[config.mk]
export PLATFORM = asap7
export DESIGN_NAME = kim_fifo_top
export DESIGN_NICKNAME = d
export VERILOG_FILES = /design/src/rtl/kim_fifo_top.sv
export SDC_FILE = /design/constraint.sdc
export NUM_CORES = 1
export LEC_CHECK = 0
export BUFFER_PORTS_ARGS = -buffer_cell BUFx4_ASAP7_75t_R
export CAP_MARGIN = 15
export CORE_MARGIN = 2
export CORE_UTILIZATION = 45
export CORNER = WC
export CTS_CLUSTER_DIAMETER = 20
export DETAILED_ROUTE_END_ITERATION = 8
export PLACE_DENSITY_LB_ADDON = 0.12
export SETUP_SLACK_MARGIN = 30.0
export SLEW_MARGIN = 40
export SYNTH_ARGS = -nofsm -noshare
export SYNTH_HDL_FRONTEND = slang
export SYNTH_SLANG_ARGS = --single-unit
[constraint.sdc]
# times in ps, capacitances in fF
create_clock -name clk -period 770 [get_ports clk]
set_clock_uncertainty 10 [all_clocks]
set_input_delay 115.5 -clock clk [delete_from_list [all_inputs] [get_ports clk]]
set_output_delay 115.5 -clock clk [all_outputs]
set_load 10 [all_outputs]
[src/rtl/kim_fifo_top.sv]
// kim_fifo_top: single-clock first-word-fall-through FIFO with valid/ready
// handshakes on the producer (s_*) and consumer (m_*) sides.
// Optional status ports (fifo_count, fifo_full, fifo_empty) are present only
// when the macro KIM_FIFO_STATUS_EN is defined.
module kim_fifo_top #(
  parameter int FIFO_DATA_LENGTH = 32,
  parameter int FIFO_DATA_DEPTH  = 4,
  parameter int FIFO_LOG2_DEPTH  = 2
) (
  input  logic                        clk,
  input  logic                        rst,
  input  logic                        s_valid,
  output logic                        s_ready,
  input  logic [FIFO_DATA_LENGTH-1:0] s_data,
  output logic                        m_valid,
  input  logic                        m_ready,
  output logic [FIFO_DATA_LENGTH-1:0] m_data
`ifdef KIM_FIFO_STATUS_EN
  ,
  output logic [FIFO_LOG2_DEPTH:0]    fifo_count,
  output logic                        fifo_full,
  output logic                        fifo_empty
`endif
);

  localparam int PW = FIFO_LOG2_DEPTH + 1;

  logic [FIFO_DATA_LENGTH-1:0] mem [FIFO_DATA_DEPTH];
  logic [PW-1:0]               wr_ptr;
  logic [PW-1:0]               rd_ptr;
  logic                        full;
  logic                        empty;
  logic                        do_wr;
  logic                        do_rd;

  // Status decode from registered pointers only; the MSB is the wrap bit.
  always_comb begin
    empty = (wr_ptr == rd_ptr);
    full  = (wr_ptr[FIFO_LOG2_DEPTH-1:0] == rd_ptr[FIFO_LOG2_DEPTH-1:0]) &&
            (wr_ptr[FIFO_LOG2_DEPTH] != rd_ptr[FIFO_LOG2_DEPTH]);
    s_ready = !full;
    m_valid = !empty;
    do_wr   = s_valid && !full;
    do_rd   = m_ready && !empty;
    m_data  = mem[rd_ptr[FIFO_LOG2_DEPTH-1:0]];
  end

  // Pointer update; reset overrides any handshake in the same cycle.
  always_ff @(posedge clk) begin
    if (rst) begin
      wr_ptr <= '0;
      rd_ptr <= '0;
    end else begin
      if (do_wr) wr_ptr <= wr_ptr + PW'(1);
      if (do_rd) rd_ptr <= rd_ptr + PW'(1);
    end
  end

  // Storage write; contents are intentionally not reset.
  always_ff @(posedge clk) begin
    if (!rst && do_wr) mem[wr_ptr[FIFO_LOG2_DEPTH-1:0]] <= s_data;
  end

`ifdef KIM_FIFO_STATUS_EN
  // Occupancy and flags exported for monitoring.
  always_comb begin
    fifo_count = wr_ptr - rd_ptr;
    fifo_full  = full;
    fifo_empty = empty;
  end
`endif

endmodule

# Word level (Yosys, flattened, before mapping)

Memories as Yosys holds them, arrays and structs flattened. A register that Yosys moved wholly into a read port is not among the register bits.
Cells that the tools add are included.

Flip-flop bits (word level): 6
RAM bits: 128
Output and inout bits: 34
Memories: 1

Add/sub/neg operators: 2
Equal/unequal tests: 3
Mux-type cells: 4
Reductions and logical operators: 7

Memories:

| name | depth | width | rd ports | clocked after memory_dff | write ports | line | text |
|---|---|---|---|---|---|---|---|
| mem  | 4     | 32    | 1        | 1                        | 1           | 28   | `logic [FIFO_DATA_LENGTH-1:0] mem [FIFO_DATA_DEPTH];` |

Operators by type and width:

| operator                                    | count |
|---|---|
| adder 3 x 1 -> 3 bit, second input constant | 2 |
| logical AND 1 bit                           | 4 |
| two-way mux 2 bit                           | 2 |
| equality test 3 bit                         | 1 |
| logical NOT 1 bit                           | 3 |
| equality test 2 bit                         | 1 |
| two-way mux 1 bit                           | 2 |
| != test 1 bit                               | 1 |

# Logic depth before layout (Yosys ltp)

Gate-level depths: netlist (run 1).

Depth after elaboration: 7
Mapped depth: 6
Mapped depth without buffers: 4

# Worst setup path before layout (run 1)

No wires, ideal clock.

Path type: reg2out
Start point: register (tool-made name)
End point: output port m_data[27]
Arrival time: 336.0 ps
Required time: 644.5 ps
Path slack: 308.5 ps
Stages on the path, launching flop included: 6
Buffers on the path: 2
Cell sequence: DFFHQNx1 > BUFx2 > BUFx2 > NAND2x1 > OA211x2 > AO21x1

RTL lines:

| element          | line | text |
|---|---|---|
| end: declaration | 17   | `output logic [FIFO_DATA_LENGTH-1:0] m_data` |

==> results.md, run 1 <==
Outcome:
- The run finished with clean final reports.

Global route:
- The global routing usage summed across all routing layers is 7.09%.
- Global routing consumed, on the M2 layer, 16.1% of the routing resources.
- The number of global-route vias before repair is 6267.
- The first-pass GRT wire length is 3130 um.
- The M4 track demand over resource in global routing is 2.30%.
- Entering global routing, the biggest net connects 48 pins.
- The total overflow left after global routing is 0.
- The M3 routing resource usage after global routing is 14.0%.
- The global routing stage identified its most utilized layer as M2.

Final layout:
- Measured on the finished design, the core utilization comes to 54.2%.
- The share of cells above drive strength 1 is 21.8%.
- The area growth from synthesis to layout is 17.5%.
- The most common library cell in the layout ignoring fill and taps is AO21x1.
- Fill cells in the final layout number 1048.
- The number of nets in the layout is 879.
- 0 antenna diodes ended up in the layout.
- In the layout the commonest cells are 192 x AO21x1, 134 x INVx1, 134 x DFFHQNx1.

Placement:
- The count of input and output buffers is 69.
- Detailed placement finished with a half-perimeter wire length of 1410 um.
- The weighted congestion reported at the end of routability-driven placement is 0.553.

Die:
- The core area is 199 um^2.
- The starting density of the core is 46.1%.
- The die is 18.3 um tall.
- Row generation in the floorplan step produced 52 rows.
- The die span in x is 18.3 um.
- The floorplan die area is 335 um^2.
- For this design the top-level I/O count stands at 70.

Drt:
- The routed length on M2 is 810 um.
- The remaining routing DRC violations is 0.
- In this run, the number of DRC markers left after iteration 0 of detailed routing was 147.
- The final route contains 6596 vias.
- The M3 layer wire length in the routed design is 935 um.
- Using the TritonRoute via totals, the vias-per-cell ratio works out to 6.87.
- The final layout contains routed wiring with a total length of 1970 um.
- After detailed routing, the M4 layer carries 170 um of wire.
- In this run the remaining antenna-violating nets after routing total 0.
- The average wire per standard cell is 2.05 um.
- The first TritonRoute pass finished after 4 iterations.

Timing:
- The setup TNS after final layout is 0 ps.
- The number of slew-limit violations in the final report is 0.
- The final number of setup-violating endpoints is 0.
- The worst relative slew slack is 44.5%.
- In the finished design, the share of the clock period the worst path needs comes to 88.1%.
- The fmax is 1470 MHz.
- After layout, the minimum clock period comes to 679 ps.
- For the pin with the worst max-slew slack, the measured transition is 178 ps.
- The number of hold violations in the final report is 0.
- Setup repair after global routing left no endpoint under its margin.

Worst setup path:
- The path type of the worst setup path is reg -> out.
- The endpoint arrival time on the critical path is 553 ps.
- The element type at the critical path start is a flop.
- The endpoint kind of the worst setup timing path is an output port.
- The startpoint identified for the worst register-to-register timing path is wr_ptr[1].
- STA puts the critical path data required time at 645 ps.
- Of all nets on the critical path, the largest fanout is 47.

Logic synthesis:
- In this run the cell area of the synthesized design comes to 92.0 um^2.
- The synthesized netlist cell count is 781.
- The synthesized net count is 817.
- The sequential-to-total area share from yosys stat is 43.1%.
- A synthesized cell averages 0.118 um^2.
- The number of distinct library cell variants in the gate-level netlist after synthesis is 23.
- The total of warnings raised by yosys is 1.
- The register bit total from synthesis is 136.

CTS:
- The clock reaches the later pin of the worst-skew pair after 123 ps.
- The clock-pin transition on the worst setup and hold timing paths is 23 ps.
- The tree built by TritonCTS fans out to 136 sinks.
- The number of buffers inserted to repair setup after CTS is 0.
- TritonCTS built the clock tree.
- Clock tree synthesis inserted a total of 17 buffers.
- After clock tree synthesis, the flow added hold-fix buffers numbering 0.
- The cell at the root of the clock tree is BUFx4.
- After clock tree synthesis, the repair step resized 0 gates.
- The deepest level of the CTS H-tree is 4.
- In this run the deepest clock path goes through 2 buffers.

Pwr:
- Across the VDD grid, the largest voltage drop is 1600 uV.
- The leakage power is 1430 nW.
- The total power density per cell area is 6430 mW/mm^2.

Job:
- Max-cap violations in this run came to 0.

Min path:
- The min-delay analysis places its worst path in the category in -> reg.
- The startpoint identified for the worst hold timing path is rst.
-- power breakdown --
| part | leakage (nW) | switching [mW] | total, mW | internal [mW] |
|---|---|---|---|---|
| Clock | 144 | 0.0699 | 0.211 | 0.141 |
| Combinational | 888 | 0.122 | 0.218 | 0.0949 |
| Sequential | 393 | 0.0233 | 0.265 | 0.242 |
| Total | 1430 | 0.216 | 0.695 | 0.477 |
-- sequential cells by signal (all words and copies together), names as in the netlist, named ones only --
| signal | flops |
|---|---|
| mem | 128 |
| wr_ptr | 3 |
| rd_ptr | 3 |
-- per-layer routing --
layer / part of all wire [%] / up-vias
M3: 48 / 336
M7: 0 / -
M6: 0 / 0
M5: 2.6 / 0
M1: - / 2691
M4: 8.6 / 62
M2: 41 / 3507
-- final cells by class --
| class | instances | area (um^2) | share of cell area [%] |
|---|---|---|---|
| inverters | 135 | 5.92 | 5.48 |
| repair buffers | 102 | 11.1 | 10.3 |
| clock buffers | 24 | 6.20 | 5.73 |
| flip-flops and latches | 136 | 39.7 | 36.7 |
| multi-input cells | 451 | 41.5 | 38.4 |
| well taps | 104 | 3.03 | 2.81 |
| clock inverters | 8 | 0.685 | 0.634 |
-- final timing paths --
| kind | slack [ps] | endpoint | depth (start not counted) |
|---|---|---|---|
| worst min register to register | 87 | mem[3][22] | 2 |
| worst max-delay path | 91 | m_data[13] | 4 |
| worst min-delay path | 11 | wr_ptr[0] | 2 |
| worst max register to register | 226 | mem[3][25] | 9 |
-- cells in the mapped netlist --
| master | number | area, um^2 |
|---|---|---|
| NOR3x1 | 2 | 0.321 |
| AND3x1 | 131 | 11.5 |
| NAND2x2 | 4 | 0.583 |
| BUFx3 | 22 | 1.92 |
| OR3x1 | 1 | 0.0875 |
| AO21x2 | 2 | 0.204 |
| OA21x2 | 2 | 0.204 |
| BUFx6f | 5 | 0.729 |
| NOR2x1 | 35 | 3.06 |
| AOI21x1 | 2 | 0.233 |
| OAI21x1 | 1 | 0.117 |
| BUFx2 | 32 | 2.33 |
| AND2x2 | 3 | 0.262 |
| DFFHQNx1 | 136 | 39.7 |
| NAND2x1 | 33 | 2.89 |
| XNOR2x2 | 2 | 0.321 |
| AO21x1 | 192 | 16.8 |
| OR2x2 | 1 | 0.0875 |
| OA211x2 | 32 | 3.73 |
| XOR2x2 | 3 | 0.481 |
| OA31x2 | 1 | 0.219 |
| AND4x1 | 4 | 0.408 |
| INVx1 | 135 | 5.90 |
-- kinds of logic after synthesis --
kind of cell    after synthesis  synth area share (%)
buf+inv                     194                  11.8
flops                       136                  43.1
simple gates                214                  20.8
xor+xnor                      5                 0.871
compound gates              232                  23.4
-- metrics by stage --
| stage | power [mW] | hold slack, ps | instances | area, um^2 | setup WS (ps) |
|---|---|---|---|---|---|
| 2_1_floorplan | 0.444 | 84.6 | 781 | 92.0 | 309 |
| 3_5_place_dp | 0.490 | 86.5 | 928 | 101 | 210 |
| 6_report | 0.695 | 11.3 | 960 | 108 | 91.4 |
| 5_1_grt | 0.714 | 3.63 | 960 | 108 | 70.4 |
| 4_1_cts | 0.698 | 7.17 | 960 | 108 | 92.7 |
| 3_3_place_gp | 0.485 | 86.4 | 907 | 98.1 | 201 |
-- worst max-delay path, cell delays in order, from the launching register on --
cell	delay, ps
DFFHQNx3	151
BUFx5	96
OA211x2	76
AO21x1	35
BUFx4	54
Note: power is estimated with default switching activity, not from simulation.
==> inputs of run 2 (changes only) <==
--- a/config.mk
+++ b/config.mk
@@ -13,6 +13,7 @@
 export CTS_CLUSTER_DIAMETER = 20
 export DETAILED_ROUTE_END_ITERATION = 8
 export PLACE_DENSITY_LB_ADDON = 0.12
+export REMOVE_ABC_BUFFERS = 1
 export SETUP_SLACK_MARGIN = 30.0
 export SLEW_MARGIN = 40
 export SYNTH_ARGS = -nofsm -noshare
==> constraint.sdc (replaced) <==
# times in ps, capacitances in fF
create_clock -name clk -period 770 [get_ports clk]
set_clock_uncertainty 10 [all_clocks]
set_input_delay 154 -clock clk [delete_from_list [all_inputs] [get_ports clk]]
set_output_delay 154 -clock clk [all_outputs]
set_load 10 [all_outputs]
==> results.md, run 2 (synthesized netlist as in run 1, its figures left out) <==
Outcome:
- The run finished with clean final reports.

Final layout:
- At the end of the flow the core is filled with cells to 53.1%.
- The filler cells instantiated in the layout total 1099.
- The number of flip-flops in the largest register is 128.
- For this run, the number of standard cells in the final layout without fillers is 958.
- The cell area after layout is 106 um^2.
- The library cells used most frequently in the layout, excluding fill and tap cells, are 192 x AO21x1, 134 x INVx1, 134 x DFFHQNx1.
- The number of antenna diodes in the final layout is 0.
- The area growth from synthesis to layout is 15.1%.
- The most common library cell in the layout ignoring fill and taps is AO21x1.
- Cells with a size suffix above 1 make up 21.7% of the layout.
- The number of nets in the layout is 879.

Drt:
- The average wire per standard cell is 2.07 um.
- Across all layers, the routed design uses 6721 vias.
- The remaining routing DRC violations is 0.
- The via density per instance is 7.02.
- Once detail routing completed, the nets flagged for antenna violations numbered 0.
- The detailed-routing iteration count for the pre-antenna-repair pass is 4.
- The iteration-0 DRC count of the detailed router is 183.
- The final layout contains routed wiring with a total length of 1980 um.

Timing:
- The number of slew-limit violations in the final report is 0.
- The final worst-path setup slack is 57.3 ps.
- Setup violations remaining at the end of the flow were counted as 0.
- The number of hold violations in the final report is 0.
- After routing, the total negative slack on setup checks comes to 0 ps.
- The clock period minus worst slack is 713 ps.
- Setup repair after global routing left no endpoint under its margin.
- The worst path uses 92.6% of the clock period.
- At the pin with the least slew margin, the transition time is 174 ps.
- The fmax is 1400 MHz.
- The worst pin sits at a relative slew slack of 45.7%.
- The worst hold-check slack is 49.2 ps.

Worst setup path:
- Counting cells, the worst reg-to-reg path comes to 9.
- In this run the critical register-to-register path is launched from wr_ptr[1].
- The path type of the worst setup path is reg -> out.
- In this run the register-to-register setup slack is 200 ps.
- In this run the worst path has a maximum fanout of 46.
- The worst setup path is captured at an output port.
- Data on the critical path is required at its endpoint by 606 ps.
- The endpoint arrival time on the critical path is 549 ps.
- The element type at the critical path start is a flop.
- The endpoint of the worst register-to-register path is mem[0][25].

CTS:
- The count of cells resized by post-cts repair is 0.
- The clock-pin transition on the worst setup and hold timing paths is 21 ps.
- The quantity of hold-fixing buffers added after cts is 0.
- Buffers inserted during clock tree synthesis total 17.
- The TritonCTS clock tree is built.
- The worst-skew pair later-pin latency is 122 ps.
- The deepest level of the CTS H-tree is 4.
- The maximum number of buffers from clock root to sink is 2.
- The cell at the root of the clock tree is BUFx4.
- The CTS sink count is 136.
- The number of buffers inserted to repair setup after CTS is 0.

Min path:
- The number of stages on the worst hold path is 2.
- The path type of the worst min-delay path is in -> reg.
- The worst hold path terminates at wr_ptr[0].
- The startpoint of the lowest-slack hold path is rst.

Global route:
- The total congestion overflow is 0.
- For this run, global-route usage on M4 was measured as 2.44%.
- The busiest layer in global routing is M2.
- The maximum number of pins on one net before global-route repair is 53.
- The global-route M2 utilization is 16.6%.
- The first-pass GRT wire length is 3140 um.
- The M3 routing resource usage after global routing is 13.8%.
- The number of global-route vias before repair is 6206.
- The global routing usage summed across all routing layers is 7.13%.

Placement:
- The number of cells in the design after placement is 924.
- The placed instance area is 100 um^2.
- The half-perimeter wire length of the detailed placement result is 1370 um.
- The minimum setup slack after placement is 171 ps.
- The weighted congestion reported at the end of routability-driven placement is 0.516.
- The count of input and output buffers is 69.

Pwr:
- The largest vdd supply drop is 1760 uV.
- The total power density per cell area is 6050 mW/mm^2.
- After layout, the design draws a total of 641 uW.
- The leakage power is 1360 nW.

Die:
- The core region is 199 um^2.
- The initial utilization of the core area, before any placement, comes to 46.1%.
- The floorplan step set the die height to 18.3 um.
- The die covers 335 um^2.
- The number of placement rows is 52.
- The die is 18.3 um wide.
- Pin placement for this block handled 70 I/O pins.

Job:
- The max-cap violation count is 0.
==> run 2: cell count changes in the layout (fill, tap and decap cells not counted), sizes merged <==
cell,before,now
INV,143,135
BUF,126,132
==> run 2: how the worst max path moves through the flow <==
stage               start    endpoint  cells after the start
floorplan            flop   m_data[0]                      2
global placement      rst   mem[3][0]                      6
detailed placement    rst  mem[3][27]                      6
CTS                  flop   m_data[5]                      5
global route         flop   m_data[5]                      5
finish               flop   m_data[5]                      4
==> run 2: worst max-delay path, cell delays in order (launching register included) <==
cell and delay [ps]:
DFFHQNx3 160, BUFx6f 77, OA211x2 73, AO21x1 36
BUFx4 55
==> run 2: area by class of cell <==
class	instances	area [um^2]	share of cell area, %
multi-input combinational	451	41.5	39.2
sequential	136	39.7	37.5
timing repair buffer	102	10.9	10.3
clock buffer	30	4.88	4.61
inverter	135	5.92	5.59
tap	104	3.03	2.86
==> run 2: per-layer routing <==
layer  vias to the layer above  routed length [um]
M3                         370                 944
M5                           0                  47
M1                        2689                   -
M2                        3607                 814
M6                           0                   0
M7                           -                   0
M4                          55                 176
==> run 2: power breakdown <==
| group | internal, mW | leakage, nW | switching (mW) | total, mW |
|---|---|---|---|---|
| clock network | 0.0967 | 95.0 | 0.0602 | 0.157 |
| logic | 0.0948 | 876 | 0.122 | 0.218 |
| registers | 0.242 | 393 | 0.0235 | 0.266 |
==> inputs of run 3 (changes only) <==
--- a/config.mk
+++ b/config.mk
@@ -8,7 +8,7 @@
 export BUFFER_PORTS_ARGS = -buffer_cell BUFx4_ASAP7_75t_R
 export CAP_MARGIN = 15
 export CORE_MARGIN = 2
-export CORE_UTILIZATION = 45
+export CORE_UTILIZATION = 28
 export CORNER = WC
 export CTS_CLUSTER_DIAMETER = 20
 export DETAILED_ROUTE_END_ITERATION = 8
==> constraint.sdc (replaced) <==
# times in ps, capacitances in fF
create_clock -name clk -period 770 [get_ports clk]
set_clock_uncertainty 10 [all_clocks]
set_input_delay 77 -clock clk [delete_from_list [all_inputs] [get_ports clk]]
set_output_delay 77 -clock clk [all_outputs]
set_load 10 [all_outputs]
==> results.md, run 3 (synthesized netlist as in run 1, its figures left out) <==
Outcome:
- The run finished with clean final reports.

Die:
- For this configuration, the core starts out at a cell density of 28.6%.
- In this run the vertical extent of the chip is 22.1 um.
- The die span in x is 22.1 um.
- The core area is 321 um^2.
- Row generation in the floorplan step produced 66 rows.
- The number of top-level pins is 70.
- The floorplan die area is 490 um^2.

Timing:
- The tightest hold path in the finished design has a slack of 6.99 ps.
- For the pin with the worst max-slew slack, the measured transition is 156 ps.
- The number of hold violations in the final report is 0.
- Setup violations remaining at the end of the flow were counted as 0.
- The worst path in the final design needs a cycle of 670 ps, including I/O delays and setup.
- The part of the cycle the worst path needs is 87.1%.
- The fmax is 1490 MHz.
- The setup TNS after final layout is 0 ps.
- The number of slew-limit violations in the final report is 0.
- Setup repair after global routing left no endpoint under its margin.
- In this run the tightest slew margin relative to its limit is 51.2%.

Global route:
- The first global-routing pass estimated 3400 um of wire.
- The global routing usage summed across all routing layers is 5.61%.
- The maximum number of pins on one net before global-route repair is 36.
- The total congestion overflow is 0.
- The number of global-route vias before repair is 6088.

Drt:
- In this run the remaining antenna-violating nets after routing total 0.
- The remaining routing DRC violations is 0.
- The via density per instance is 6.57.
- The average wire per standard cell is 2.26 um.
- The total detailed-routing wirelength is 2240 um.
- The pre-antenna-repair detailed-routing pass consisted of 3 iterations.
- The iteration-0 DRC count of the detailed router is 148.
- The via count is 6508.

Worst setup path:
- The highest-delay cell along the critical path is DFFHQNx1.
- The endpoint kind of the worst setup timing path is an output port.
- The path type of the worst setup path is reg -> out.
- The longest individual stage delay on the worst path is 107 ps.
- The worst flop-to-flop path startpoint is wr_ptr[1].
- Along the worst path, the maximum fanout reaches 12.
- Data on the critical path is required at its endpoint by 683 ps.
- At the worst endpoint, the arrival time is 583 ps.
- The length in cells of the worst reg-to-reg path is 7.
- STA classifies the critical path startpoint as a flop.
- In this run the critical register-to-register path is captured at mem[3][6].
- For flop-to-flop paths, the worst setup slack is 224 ps.
- The critical path goes through XOR2x2, OR3x1, BUFx2, BUFx6f, BUFx4.

Final layout:
- The cell area after layout is 109 um^2.
- The filler cell count in the final layout is 1599.
- Leaving out fill and tap cells, the most frequent cells in the layout are 192 x AO21x1, 134 x INVx1, 134 x DFFHQNx1.
- For this run, the share of the core covered by cells in the final layout is 33.9%.
- The share of cells above drive strength 1 is 22.0%.
- The most common library cell in the layout ignoring fill and taps is AO21x1.
- The area growth from synthesis to layout is 18.3%.
- The number of antenna diodes in the final layout is 0.
- The net count of the finished layout is 882.
- The register with the most flip-flops in the layout has 128 of them.

Placement:
- The half-perimeter wire length of the detailed placement result is 1380 um.
- Input and output buffers added on the ports amount to 69.
- The congestion estimate from routability-driven global placement came to 0.512.
- Once placement finished, the instance area stood at 101 um^2.

CTS:
- Clock-pin slew was measured on the worst setup and hold paths at 24 ps.
- Gates resized during post-CTS repair numbered 0.
- CTS built an H-tree with a depth of 4.
- TritonCTS built the clock tree.
- The longest clock path from root to sink contains 2 buffers.
- The tree is rooted in a BUFx4.
- In this run, CTS created clock tree buffers numbering 17.
- The clock drives 136 sinks.
- The worst-skew pair later-pin latency is 124 ps.

Pwr:
- The total power density per cell area is 6330 mW/mm^2.
- Across the VDD grid, the largest voltage drop is 1530 uV.
- In this run the static leakage power is 1420 nW.

Min path:
- The sink of the worst hold path is mem[2][11].
- The worst hold path begins at s_data[11].
- The worst hold path passes through 3 cells.
- The path type of the worst min-delay path is in -> reg.

Job:
- The max-cap violation count is 0.
==> run 3: cell count changes in the layout (fill, tap and decap cells not counted), sizes merged <==
cell	delta
BUF	-1
INV	+5
==> run 3: area by class of cell <==
| class | instances | area [um^2] | share of cell area [%] |
|---|---|---|---|
| clock inverters | 5 | 0.394 | 0.362 |
| flip-flops and latches | 136 | 39.7 | 36.5 |
| repair buffers | 105 | 11.4 | 10.5 |
| inverters | 135 | 5.92 | 5.44 |
| well taps | 132 | 3.85 | 3.54 |
| multi-input cells | 451 | 41.5 | 38.1 |
| clock buffers | 26 | 6.15 | 5.65 |
==> run 3: through the flow <==
step	instances	setup slack, ps	total power [mW]
CTS	984	93.7	0.694
detailed placement	949	225	0.491
global route	990	72.7	0.713
finish	990	99.6	0.690
global placement	938	194	0.490
floorplan	722	-322	0.444
==> run 3: layer usage <==
metal | share of wire, % | vias to the layer above | wire length, um | global-route usage, %
M1 | - | 2696 | - | -
M2 | 46 | 3542 | 1020 | 13.3
M3 | 45 | 218 | 1020 | 10.5
M4 | 6.4 | 52 | 144 | 2.08
M5 | 2.6 | 0 | 58 | 1.48
M6 | 0 | 0 | 0 | 0
M7 | 0 | - | 0 | 0
==> run 3: critical path, delay by kind of cell (launching register included) <==
family	cells	cell delay (ps)
xor+xnor	1	71
buf+inv	3	190
simple gates	1	85
flops	1	107
==> run 3: how the worst max path moves through the flow <==
| stage | start | endpoint | slack (ps) | cells past startpoint |
|---|---|---|---|---|
| finish | wr_ptr[1] | s_ready | 100 | 5 |
| global route | wr_ptr[1] | s_ready | 73 | 5 |
| CTS | wr_ptr[1] | s_ready | 94 | 5 |
| detailed placement | wr_ptr[1] | mem[3][17] | 225 | 7 |
| global placement | wr_ptr[1] | s_ready | 194 | 4 |
| floorplan | wr_ptr[1] | mem[1][27] | -322 | 4 |
==> run 3: repair_timing <==
action                                 CTS  global route
endpoints found under the hold margin    4             8
setup buffers                            0             0
hold buffers                             4             4
==> run 3: where the power goes <==
| part | switching, mW | internal (mW) |
|---|---|---|
| combinational | 0.123 | 0.0957 |
| sequential | 0.0228 | 0.242 |
| clock | 0.0687 | 0.136 |
| total | 0.215 | 0.473 |
